[config.mk]
export PLATFORM = ihp-sg13g2
export DESIGN_NAME = disp_frame_tx_flat
export DESIGN_NICKNAME = d
export VERILOG_FILES = /design/src/rtl/disp_frame_pkg.sv /design/src/rtl/disp_frame_if.sv /design/src/rtl/disp_frame_bytesel.sv /design/src/rtl/disp_frame_tx.sv /design/src/flat_wrapper.sv
export SDC_FILE = /design/constraint.sdc
export NUM_CORES = 1
export LEC_CHECK = 0
export ABC_AREA = 1
export ABC_CLOCK_PERIOD_IN_PS = 2000
export CAP_MARGIN = 15
export CORE_MARGIN = 22
export CORE_UTILIZATION = 62
export DETAILED_ROUTE_END_ITERATION = 12
export DONT_BUFFER_PORTS = 1
export PLACE_DENSITY = 0.86
export SETUP_SLACK_MARGIN = 0.05
export SLEW_MARGIN = 10
export SYNTH_ARGS = -nofsm -noshare
export SYNTH_HDL_FRONTEND = slang
export SYNTH_SLANG_ARGS = --single-unit
[constraint.sdc]
create_clock -name clk_2 -period 2 [get_ports clk_2]
set_clock_uncertainty 0.2 [all_clocks]
set_input_delay 0.4 -clock clk_2 [delete_from_list [all_inputs] [get_ports clk_2]]
set_output_delay 0.4 -clock clk_2 [all_outputs]
set_load 0.02 [all_outputs]
[src/rtl/disp_frame_pkg.sv]
// Shared constants and types for the display frame transmitter.
// Holds the frame header, payload length, FSM state type, flags layout
// and the packed snapshot record whose field order is the payload order.
package disp_frame_pkg;

   localparam logic [7:0] FRAME_HDR   = 8'hA5;
   localparam int         PAYLOAD_LEN = 62;
   localparam int         CNT_W       = 6;
   localparam logic [CNT_W-1:0] PAYLOAD_LAST = CNT_W'(PAYLOAD_LEN - 1);

   typedef enum logic [1:0] {
      IDLE,
      HEADER,
      PAYLOAD,
      CHECKSUM
   } state_t;

   // Control flags byte: {4'b0, RegWrite, MemtoReg, Branch, MemWrite}
   typedef struct packed {
      logic [3:0] rsvd;
      logic       reg_write;
      logic       mem_to_reg;
      logic       branch;
      logic       mem_write;
   } flags_t;

   // Field order matches transmit order: the most significant byte of the
   // flattened record is payload byte 0.
   typedef struct packed {
      logic [7:0]        led;
      logic [7:0]        seg;
      logic [7:0]        pc;
      logic [31:0]       instr;
      logic [7:0]        src_a;
      logic [7:0]        src_b;
      logic [7:0]        alu_result;
      logic [7:0]        result;
      logic [7:0]        write_data;
      logic [7:0]        read_data;
      flags_t            flags;
      logic [0:31][7:0]  regs;
      logic [63:0]       lcd_a;
      logic [63:0]       lcd_b;
   } snap_t;

   localparam int SNAP_BITS = $bits(snap_t);

   function automatic flags_t make_flags(input logic reg_write,
                                         input logic mem_to_reg,
                                         input logic branch,
                                         input logic mem_write);
      flags_t f;
      f            = '0;
      f.reg_write  = reg_write;
      f.mem_to_reg = mem_to_reg;
      f.branch     = branch;
      f.mem_write  = mem_write;
      return f;
   endfunction

endpackage

[src/rtl/disp_frame_if.sv]
// Byte-stream handshake between the frame transmitter and the host sink.
interface disp_frame_if;
   logic [7:0] tx_data;
   logic       tx_valid;
   logic       tx_ready;
   logic       tx_sof;
   logic       tx_eof;

   modport master (output tx_data, output tx_valid, output tx_sof,
                   output tx_eof, input tx_ready);
   modport slave  (input tx_data, input tx_valid, input tx_sof,
                   input tx_eof, output tx_ready);
endinterface

[src/rtl/disp_frame_bytesel.sv]
// Combinational payload byte selector: picks byte byte_idx (0..61) out of
// the snapshot record. Indices past the payload read as zero.
import disp_frame_pkg::*;

module disp_frame_bytesel (
   input  snap_t               snap,
   input  logic [CNT_W-1:0]    byte_idx,
   output logic [7:0]          byte_out
);

   logic [SNAP_BITS-1:0] flat;
   logic [7:0]           byte_tbl [0:(1<<CNT_W)-1];

   assign flat = snap;

   genvar gi;
   generate
      for (gi = 0; gi < (1 << CNT_W); gi++) begin : g_tbl
         if (gi < PAYLOAD_LEN) begin : g_byte
            assign byte_tbl[gi] = flat[SNAP_BITS-1-8*gi -: 8];
         end else begin : g_pad
            assign byte_tbl[gi] = 8'h00;
         end
      end
   endgenerate

   assign byte_out = byte_tbl[byte_idx];

endmodule

[src/rtl/disp_frame_tx.sv]
// Display frame transmitter: on request, snapshots the datapath display
// values and streams a 64-byte frame (header, 62 payload bytes, XOR
// checksum) over a valid/ready byte interface. Requests that arrive while
// a frame is in flight collapse into one follow-on frame.
import disp_frame_pkg::*;

module disp_frame_tx #(
   parameter int NBITS_TOP   = 8,
   parameter int NREGS_TOP   = 32,
   parameter int NBITS_LCD   = 64,
   parameter int NBITS_INSTR = 32
) (
   input  logic                   clk_2,
   input  logic                   rst_n,
   input  logic                   frame_req,
   input  logic [NBITS_TOP-1:0]   LED,
   input  logic [NBITS_TOP-1:0]   SEG,
   input  logic [NBITS_TOP-1:0]   lcd_pc,
   input  logic [NBITS_INSTR-1:0] lcd_instruction,
   input  logic [NBITS_TOP-1:0]   lcd_SrcA,
   input  logic [NBITS_TOP-1:0]   lcd_SrcB,
   input  logic [NBITS_TOP-1:0]   lcd_ALUResult,
   input  logic [NBITS_TOP-1:0]   lcd_Result,
   input  logic [NBITS_TOP-1:0]   lcd_WriteData,
   input  logic [NBITS_TOP-1:0]   lcd_ReadData,
   input  logic                   lcd_MemWrite,
   input  logic                   lcd_Branch,
   input  logic                   lcd_MemtoReg,
   input  logic                   lcd_RegWrite,
   input  logic [NBITS_TOP-1:0]   lcd_registrador [0:NREGS_TOP-1],
   input  logic [NBITS_LCD-1:0]   lcd_a,
   input  logic [NBITS_LCD-1:0]   lcd_b,
   disp_frame_if.master           tx,
   output logic                   busy
);

   state_t             state_reg, state_next;
   snap_t              snap_reg, live_snap;
   logic [CNT_W-1:0]   cnt_reg;
   logic [7:0]         cksum_reg;
   logic               pending_reg;

   logic [0:NREGS_TOP-1][NBITS_TOP-1:0] live_regs;
   logic [7:0]         payload_byte;
   logic               take_snap;
   logic               payload_accept;
   logic [7:0]         data_c;
   logic               valid_c, sof_c, eof_c;

   genvar gi;
   generate
      for (gi = 0; gi < NREGS_TOP; gi++) begin : g_regs
         assign live_regs[gi] = lcd_registrador[gi];
      end
   endgenerate

   // Assemble the live input values into snapshot layout
   always_comb begin
      live_snap            = '0;
      live_snap.led        = LED;
      live_snap.seg        = SEG;
      live_snap.pc         = lcd_pc;
      live_snap.instr      = lcd_instruction;
      live_snap.src_a      = lcd_SrcA;
      live_snap.src_b      = lcd_SrcB;
      live_snap.alu_result = lcd_ALUResult;
      live_snap.result     = lcd_Result;
      live_snap.write_data = lcd_WriteData;
      live_snap.read_data  = lcd_ReadData;
      live_snap.flags      = make_flags(lcd_RegWrite, lcd_MemtoReg,
                                        lcd_Branch, lcd_MemWrite);
      live_snap.regs       = live_regs;
      live_snap.lcd_a      = lcd_a;
      live_snap.lcd_b      = lcd_b;
   end

   disp_frame_bytesel u_bytesel (
      .snap     (snap_reg),
      .byte_idx (cnt_reg),
      .byte_out (payload_byte)
   );

   // State register; reset aborts any frame in flight
   always_ff @(posedge clk_2 or negedge rst_n) begin
      if (!rst_n) begin
         state_reg <= IDLE;
      end else begin
         state_reg <= state_next;
      end
   end

   // Next state and stream outputs; outputs depend only on registered
   // state so they stay stable while the sink stalls
   always_comb begin
      state_next = state_reg;
      take_snap  = 1'b0;
      data_c     = 8'h00;
      valid_c    = 1'b0;
      sof_c      = 1'b0;
      eof_c      = 1'b0;
      case (state_reg)
         IDLE: begin
            if (frame_req) begin
               state_next = HEADER;
               take_snap  = 1'b1;
            end
         end
         HEADER: begin
            valid_c = 1'b1;
            sof_c   = 1'b1;
            data_c  = FRAME_HDR;
            if (tx.tx_ready) begin
               state_next = PAYLOAD;
            end
         end
         PAYLOAD: begin
            valid_c = 1'b1;
            data_c  = payload_byte;
            if (tx.tx_ready && (cnt_reg == PAYLOAD_LAST)) begin
               state_next = CHECKSUM;
            end
         end
         CHECKSUM: begin
            valid_c = 1'b1;
            eof_c   = 1'b1;
            data_c  = cksum_reg;
            if (tx.tx_ready) begin
               // A request in this very cycle still counts as pending
               if (pending_reg || frame_req) begin
                  state_next = HEADER;
                  take_snap  = 1'b1;
               end else begin
                  state_next = IDLE;
               end
            end
         end
         default: state_next = IDLE;
      endcase
   end

   assign payload_accept = (state_reg == PAYLOAD) && tx.tx_ready;

   // Snapshot, byte counter, running checksum and pending-request flag
   always_ff @(posedge clk_2 or negedge rst_n) begin
      if (!rst_n) begin
         snap_reg    <= '0;
         cnt_reg     <= '0;
         cksum_reg   <= 8'h00;
         pending_reg <= 1'b0;
      end else begin
         if (take_snap) begin
            snap_reg  <= live_snap;
            cnt_reg   <= '0;
            cksum_reg <= 8'h00;
         end else if (payload_accept) begin
            // Fold in only accepted bytes so stalls never double-count
            cksum_reg <= cksum_reg ^ payload_byte;
            if (cnt_reg != PAYLOAD_LAST) begin
               cnt_reg <= cnt_reg + CNT_W'(1);
            end
         end
         if (take_snap) begin
            pending_reg <= 1'b0;
         end else if (frame_req && (state_reg != IDLE)) begin
            pending_reg <= 1'b1;
         end
      end
   end

   assign tx.tx_data  = data_c;
   assign tx.tx_valid = valid_c;
   assign tx.tx_sof   = sof_c;
   assign tx.tx_eof   = eof_c;
   assign busy        = (state_reg != IDLE);

endmodule
[src/flat_wrapper.sv]
// flat-port wrapper written by rule: the top's interface ports become plain ports
module disp_frame_tx_flat 
#(
   parameter int NBITS_TOP   = 8,
   parameter int NREGS_TOP   = 32,
   parameter int NBITS_LCD   = 64,
   parameter int NBITS_INSTR = 32
)
  (clk_2, rst_n, frame_req, LED, SEG, lcd_pc, lcd_instruction, lcd_SrcA, lcd_SrcB, lcd_ALUResult, lcd_Result, lcd_WriteData, lcd_ReadData, lcd_MemWrite, lcd_Branch, lcd_MemtoReg, lcd_RegWrite, lcd_registrador, lcd_a, lcd_b, busy, tx_tx_data, tx_tx_valid, tx_tx_sof, tx_tx_eof, tx_tx_ready);
  disp_frame_if tx_i ();
  input  logic clk_2;
  input  logic rst_n;
  input  logic frame_req;
  input  logic [NBITS_TOP-1:0] LED;
  input  logic [NBITS_TOP-1:0] SEG;
  input  logic [NBITS_TOP-1:0] lcd_pc;
  input  logic [NBITS_INSTR-1:0] lcd_instruction;
  input  logic [NBITS_TOP-1:0] lcd_SrcA;
  input  logic [NBITS_TOP-1:0] lcd_SrcB;
  input  logic [NBITS_TOP-1:0] lcd_ALUResult;
  input  logic [NBITS_TOP-1:0] lcd_Result;
  input  logic [NBITS_TOP-1:0] lcd_WriteData;
  input  logic [NBITS_TOP-1:0] lcd_ReadData;
  input  logic lcd_MemWrite;
  input  logic lcd_Branch;
  input  logic lcd_MemtoReg;
  input  logic lcd_RegWrite;
  input  logic [NBITS_TOP-1:0] lcd_registrador[0:NREGS_TOP-1];
  input  logic [NBITS_LCD-1:0] lcd_a;
  input  logic [NBITS_LCD-1:0] lcd_b;
  output logic busy;
  output wire logic [$bits(tx_i.tx_data)-1:0] tx_tx_data;
  output wire logic [$bits(tx_i.tx_valid)-1:0] tx_tx_valid;
  output wire logic [$bits(tx_i.tx_sof)-1:0] tx_tx_sof;
  output wire logic [$bits(tx_i.tx_eof)-1:0] tx_tx_eof;
  input wire logic [$bits(tx_i.tx_ready)-1:0] tx_tx_ready;
  assign tx_tx_data = tx_i.tx_data;
  assign tx_tx_valid = tx_i.tx_valid;
  assign tx_tx_sof = tx_i.tx_sof;
  assign tx_tx_eof = tx_i.tx_eof;
  assign tx_i.tx_ready = tx_tx_ready;
  disp_frame_tx #(.NBITS_TOP(NBITS_TOP), .NREGS_TOP(NREGS_TOP), .NBITS_LCD(NBITS_LCD), .NBITS_INSTR(NBITS_INSTR)) u_core (.clk_2(clk_2), .rst_n(rst_n), .frame_req(frame_req), .LED(LED), .SEG(SEG), .lcd_pc(lcd_pc), .lcd_instruction(lcd_instruction), .lcd_SrcA(lcd_SrcA), .lcd_SrcB(lcd_SrcB), .lcd_ALUResult(lcd_ALUResult), .lcd_Result(lcd_Result), .lcd_WriteData(lcd_WriteData), .lcd_ReadData(lcd_ReadData), .lcd_MemWrite(lcd_MemWrite), .lcd_Branch(lcd_Branch), .lcd_MemtoReg(lcd_MemtoReg), .lcd_RegWrite(lcd_RegWrite), .lcd_registrador(lcd_registrador), .lcd_a(lcd_a), .lcd_b(lcd_b), .tx(tx_i), .busy(busy));
endmodule
==> summary.txt, run 1 <==
Timing
  • Final setup violation count: 9
  • Post-route setup slack: -640.3 ps
  • RSZ-0062 raised after global routing: yes
  • Max Slew Vio Count: 0
  • Fin crit period: 2640 ps
  • Final hold vios: 0
  • Peak Freq: 0.3788 GHz
  • Rel. slew slack: 64.27%
  • Max-fanout violation count: 5
  • Fin crit share: 132.0%
  • Slew @ Worst Pin: 895.8 ps

Final layout
  • Filler Cell Count: 1878
  • Most common cell after layout, fill and taps aside: dfrbpq_1
  • Register area: 24940 µm²
  • Fraction of layout cells with a size suffix above 1: 15.90%
  • Post-route insts no fill: 3227
  • Most frequent cells in the layout: dfrbpq_1 (506), dlygate4sd3_1 (495), nand2_1 (394), mux2_1 (345), o21ai_1 (209)
  • Post-layout nets: 3723
  • Max reg flops: 492
  • Layout area overhead: 35.39%
  • Final instance area: 60350 µm²
  • Multi-input gate area: 17030 µm²

Drt
  • Aggregate routed wire length: 156.0 mm
  • Metal4 wire length: 25.37 mm
  • Initial drt markers: 3256
  • Routed wire per std cell: 48.34 µm
  • Number of vias per cell: 7.628
  • Antenna-violating nets left: 0
  • Metal3 WL: 57.41 mm
  • Vias after detailed routing: 24620
  • DRC viols: 0
  • DRT Pass-1 Iters: 5
  • WL Metal2: 72.85 mm

Setup path
  • Worst setup EP type: primary output
  • WP data arrival: 2040 ps
  • Worst setup SP type: register
  • Reg2reg path depth: 26
  • Worst-path maximum fanout: 7
  • Req. time, crit path: 1400 ps
  • Setup CP Type: register to primary output

Min path
  • Tightest Hold Check Type: input pin to register
  • Hold depth: 4

GRT
  • Gr ovfl total: 0
  • First-pass GRT wire length: 213.5 mm
  • Vias in the first global route: 23330
  • Pin count of the biggest net entering global routing: 510
  • Initial antenna violation count: 1
  • Gr usage total: 19.91%

Floorplan
  • Core Footprint: 70870 µm²
  • Starting Density: 62.89%
  • Die Ht: 312.1 µm
  • Std cell rows: 70
  • Die X: 312.1 µm
  • Num tapcells: 0
  • I/O pin cnt: 508
  • Die area: 97420 µm²

Clocking
  • Clock latency on the worst-skew pair: 420 ps
  • Root Buffer: buf_8
  • Maximum buffer depth of the clock tree: 3
  • CTS sink count: 509
  • CTS buffer count: 81
  • Clock transition at path regs: 20 ps
  • TritonCTS clock tree: done
  • H-tree Lvls: 4

Placed design
  • DP HPWL: 87.43 mm
  • IO Port Bufs: 0
  • Final GP Congestion: 0.6155
  • Inst Count DP: 2592
  • DP Area: 46440 µm²

Synth
  • Syn avg cell area: 18.38 µm²
  • Seq cells post-synth: 509
  • Mapped cell area: 44570 µm²
  • Post-Syn Instances: 2425
  • Ys Warns: 1
  • Ys flop type: dfrbpq_1
  • Unique masters post-synth: 24
  • Post-Syn Nets: 2921
  • Post-synthesis sequential area ratio: 55.95%

Pwr
  • Power per cell area: 837.4 nW/µm²
  • Leakage: 1391 nW
  • Worst VDD drop: 0.01302 V

Run status
  • Failing checks: max-fanout violations, negative setup slack
  • Status: complete, but fails checks

Flow run
  • Max_cap viols: 0
## synthesized netlist by cell type (8+ instances only)
cell type | count | area (µm²)
nand2_1 | 469 | 3404
a22oi_1 | 70 | 759.4
buf_2 | 89 | 807.4
nor2_1 | 252 | 1829
nand2_2 | 8 | 87.09
dfrbpq_1 | 509 | 24940
nand3_1 | 80 | 725.8
buf_16 | 8 | 362.9
buf_8 | 31 | 731.2
buf_4 | 24 | 348.4
buf_1 | 11 | 79.83
nor3_1 | 28 | 254.0
mux2_1 | 345 | 6260
o21ai_1 | 209 | 1896
a21oi_1 | 83 | 753.0
inv_1 | 163 | 887.2
nor2b_1 | 20 | 181.4
## cell type report
type / instances / area share (%)
Sequential cell: 509 / 41.33
Multi-Input combinational cell: 1580 / 28.22
Timing Repair Buffer: 882 / 22.68
Clock buffer: 82 / 6.092
Inverter: 173 / 1.675
Antenna cell: 1 / 0.009020
## worst max-delay path: stages (launching register included)
cell	delay, ps
dfrbpq_2	240
buf_1	100
nand2_2	80
buf_8	120
buf_2	90
o21ai_1	170
nor2_2	100
nor2_2	90
nor2_2	60
nand2_2	60
nor2_2	60
nor2_2	70
buf_2	90
nand2_2	50
o21ai_1	100
buf_4	140
## worst paths after layout
kind / from / to / slack, ps
max: u_core.cnt_reg[1] / tx_tx_data[7] / -640
min: tx_tx_ready / u_core.cnt_reg[0] / 80
max reg2reg: u_core.cnt_reg[1] / u_core.cksum_reg[3] / -550
min reg2reg: u_core.snap_reg[488] / u_core.snap_reg[488] / 110
max in group asynchronous: rst_n / u_core.snap_reg[353] / 760
min in group asynchronous: rst_n / u_core.snap_reg[251] / 160
## through the flow
stage	power (mW)	hold slack [ps]	worst slack (ps)	TNS, ps	util [%]
floorplan	31.40	75.82	178.1	0	-
global placement	35.59	87.47	-319.6	-2183	65.52
detailed placement	36.25	95.03	-349.6	-2911	65.52
CTS	47.00	47.69	-563.5	-4565	83.62
global route	51.79	65.36	-808.4	-6482	85.15
finish	50.53	77.84	-640.3	-5177	85.15
## cells by family after synthesis
kind of cell	synth area share (%)
muxes	14.05
DFF	55.95
and+or+nand+nor	14.93
AOI/OAI and AO/OA	7.648
buffers and inverters	7.430
## repair_timing
item | CTS | global route
pin swaps | 45 | 68
hold buffers | 494 | 1
endpoints found under the hold margin | 495 | 16
setup endpoints to repair | 39 | 411
setup buffers | 53 | 22
resized for setup | 138 | 143
gates cloned | 0 | 2
## power breakdown
part,switching [mW],total [mW],internal [mW]
combinational,9.31,18.0,8.71
clock,3.44,9.34,5.90
sequential,2.29,23.2,20.9
total,15.0,50.5,35.5
## per-layer routing
layer | track usage, % | share of wire [%]
Metal2 | 50.92 | 47
Metal3 | 25.93 | 37
Metal4 | 6.116 | 16
Metal5 | 0 | 0.24
No activity file was read; power rests on OpenSTA's default activity.
==> run 2: changes to the inputs <==
--- a/config.mk
+++ b/config.mk
@@ -8,11 +8,14 @@
 export ABC_AREA = 1
 export ABC_CLOCK_PERIOD_IN_PS = 2000
 export CAP_MARGIN = 15
+export CORE_ASPECT_RATIO = 0.5
 export CORE_MARGIN = 22
 export CORE_UTILIZATION = 62
 export DETAILED_ROUTE_END_ITERATION = 12
 export DONT_BUFFER_PORTS = 1
+export GPL_TIMING_DRIVEN = 1
 export PLACE_DENSITY = 0.86
+export RECOVER_POWER = 50
 export SETUP_SLACK_MARGIN = 0.05
 export SLEW_MARGIN = 10
 export SYNTH_ARGS = -nofsm -noshare
==> run 2 against run 1 <==
The flow finishes with violations (negative hold slack, max-fanout violations, negative setup slack). Register-to-register slack gained 150 ps. Routed wire length up 14%. Utilization shrank 0.98 points. Die area increased by 1.5%. Sequential cell count stayed put. Sequential share of layout area rose by 0.91 points. Cell count decreased by 1.1%. Via count grew 8.8%. Fmax shrank 5.3%. Worst setup slack worse by 150 ps. Critical path type unchanged. Critical endpoint is now tx_tx_data[1]. Largest cell class unchanged.
==> summary.txt, run 2 (synthesis results as in run 1) <==
Drt
  • Antenna-violating nets left: 0
  • DRC viols: 0
  • Number of vias per cell: 8.394
  • Vias after detailed routing: 26780
  • Aggregate routed wire length: 177.6 mm
  • Routed wire per std cell: 55.69 µm
  • Initial drt markers: 4394
  • DRT Pass-1 Iters: 5

Timing
  • Max-fanout violation count: 3
  • Hold WS: -1.742 ps
  • Slew @ Worst Pin: 1364 ps
  • Final setup violation count: 290
  • Peak Freq: 0.3585 GHz
  • Fin crit period: 2789 ps
  • Rel. slew slack: 45.61%
  • Post-route setup slack: -789.0 ps
  • RSZ-0062 raised after global routing: yes
  • Final hold vios: 6
  • Fin crit share: 139.5%
  • Max Slew Vio Count: 0

Run status
  • Status: complete, but fails checks
  • Failing checks: negative hold slack, max-fanout violations, negative setup slack

Setup path
  • Reg2reg start: u_core.state_reg[0]
  • WP data arrival: 2190 ps
  • Worst setup SP type: register
  • Critical Path, Cell by Cell: buf_8 > inv_8 > nor2_2 > buf_8 > buf_1 > nand2_1 > nand3_1 > nor2_1 > nor2_1 > nand2_1 > a21oi_2 > nor2_2 > nand2_2 > nand2_2 > o21ai_1 > buf_4
  • CP max stage delay: 210 ps
  • Worst-path maximum fanout: 7
  • Crit path from: u_core.cnt_reg[0]
  • Worst setup EP type: primary output
  • Setup CP Type: register to primary output
  • Worst path slowest cell: dfrbpq_2
  • Req. time, crit path: 1400 ps

Placed design
  • DP Worst Slack: -273.3 ps
  • Final GP Congestion: 0.5500
  • IO Port Bufs: 0
  • DP Area: 45840 µm²
  • Inst Count DP: 2581
  • DP HPWL: 85.48 mm

Final layout
  • Most common cell after layout, fill and taps aside: dfrbpq_1
  • Most frequent cells in the layout: dfrbpq_1 (507), dlygate4sd3_1 (483), nand2_1 (411), mux2_1 (345), o21ai_1 (209)
  • Final instance area: 59040 µm²
  • Final Util: 84.17%
  • Diodes inserted: 0
  • Filler Cell Count: 1479
  • Post-layout nets: 3687
  • Post-route insts no fill: 3190
  • Max reg flops: 492
  • Layout area overhead: 32.47%
  • Fraction of layout cells with a size suffix above 1: 14.55%

Floorplan
  • Die Ht: 233.6 µm
  • Die X: 423.2 µm
  • Die area: 98850 µm²
  • Core Footprint: 70150 µm²
  • Starting Density: 63.54%
  • Std cell rows: 49
  • Num tapcells: 0
  • I/O pin cnt: 508

Clocking
  • Maximum buffer depth of the clock tree: 3
  • Clock transition at path regs: 30 ps
  • CTS buffer count: 81
  • TritonCTS clock tree: done
  • Clock latency on the worst-skew pair: 320 ps
  • H-tree Lvls: 4
  • Root Buffer: buf_16
  • CTS sink count: 509

GRT
  • Pin count of the biggest net entering global routing: 510
  • Gr ovfl total: 0
  • Vias in the first global route: 23770
  • Gr usage total: 19.58%
  • Initial antenna violation count: 0
  • First-pass GRT wire length: 214.6 mm

Min path
  • Tightest Hold Check Type: input pin to asynchronous set/reset pin

Flow run
  • Max_cap viols: 0

Pwr
  • Leakage: 1479 nW
  • Worst VDD drop: 0.04615 V
  • Power per cell area: 877.2 nW/µm²
-- run 2: changes by cell type in the layout (fill, tap and decap cells not counted), moves of 9 or more --
| cell | delta |
|---|---|
| buf_16 | -17 |
| nand2_1 | +17 |
| nand2_2 | -17 |
| buf_8 | -15 |
| dlygate4sd3_1 | -12 |
| buf_4 | +11 |
| a21oi_1 | +9 |
| a21oi_2 | -9 |
-- run 2: layout make-up --
type / count / area [µm²] / area share (%)
clock buffers: 82 / 3698 / 6.263
inverters: 173 / 990.7 / 1.678
multi-input cells: 1580 / 16940 / 28.69
flip-flops and latches: 509 / 24940 / 42.24
repair buffers: 846 / 12480 / 21.13
-- run 2: path summary, 6_finish.rpt --
kind / end / depth (start not counted) / slack, ps
setup / recovery: tx_tx_data[1] / 16 / -790
hold / removal: u_core.snap_reg[21] / 0 / -2
setup reg to reg: u_core.snap_reg[270] / 10 / -400
hold reg to reg: u_core.snap_reg[22] / 2 / 100
max in group asynchronous: u_core.snap_reg[243] / 1 / 380
min in group clk_2: u_core.snap_reg[72] / 1 / 20
-- run 2: through the flow --
step	setup TNS [ps]	total power [mW]	hold WS (ps)
after global placement	-1305	35.13	90.17
after global routing	-121400	52.38	-6.640
after CTS	-3754	45.78	0.05568
after floorplan	0	31.40	75.82
after detailed placement	-1606	35.69	94.07
final	-48220	51.79	-1.742
-- run 2: critical path, delay by kind of cell (launching register included) --
kind | cells | cell delay, ps
flops | 1 | 210
buf+inv | 5 | 570
simple gates | 9 | 880
compound gates | 2 | 220
-- run 2: metal layers --
| metal | up-vias | track usage [%] | wire length [µm] |
|---|---|---|---|
| Metal1 | 9967 | - | - |
| Metal2 | 12640 | 49.23 | 73540 |
| Metal3 | 3829 | 24.25 | 61300 |
| Metal4 | 337 | 8.216 | 41220 |
| Metal5 | - | 0.1650 | 1583 |
-- run 2: power by group --
part | switching (mW) | total, mW | internal [mW]
Combinational | 10.8 | 18.8 | 8.01
Clock | 3.68 | 9.61 | 5.94
Sequential | 2.51 | 23.4 | 20.9
-- run 2: what timing repair did --
action                                 CTS  global route
setup endpoints to repair               13           408
endpoints found under the hold margin  470            26
gates resized for setup                 53           202
hold buffers                           470            13
cloned                                   0             0
pin swaps                               21            62
setup buffers                            8            42
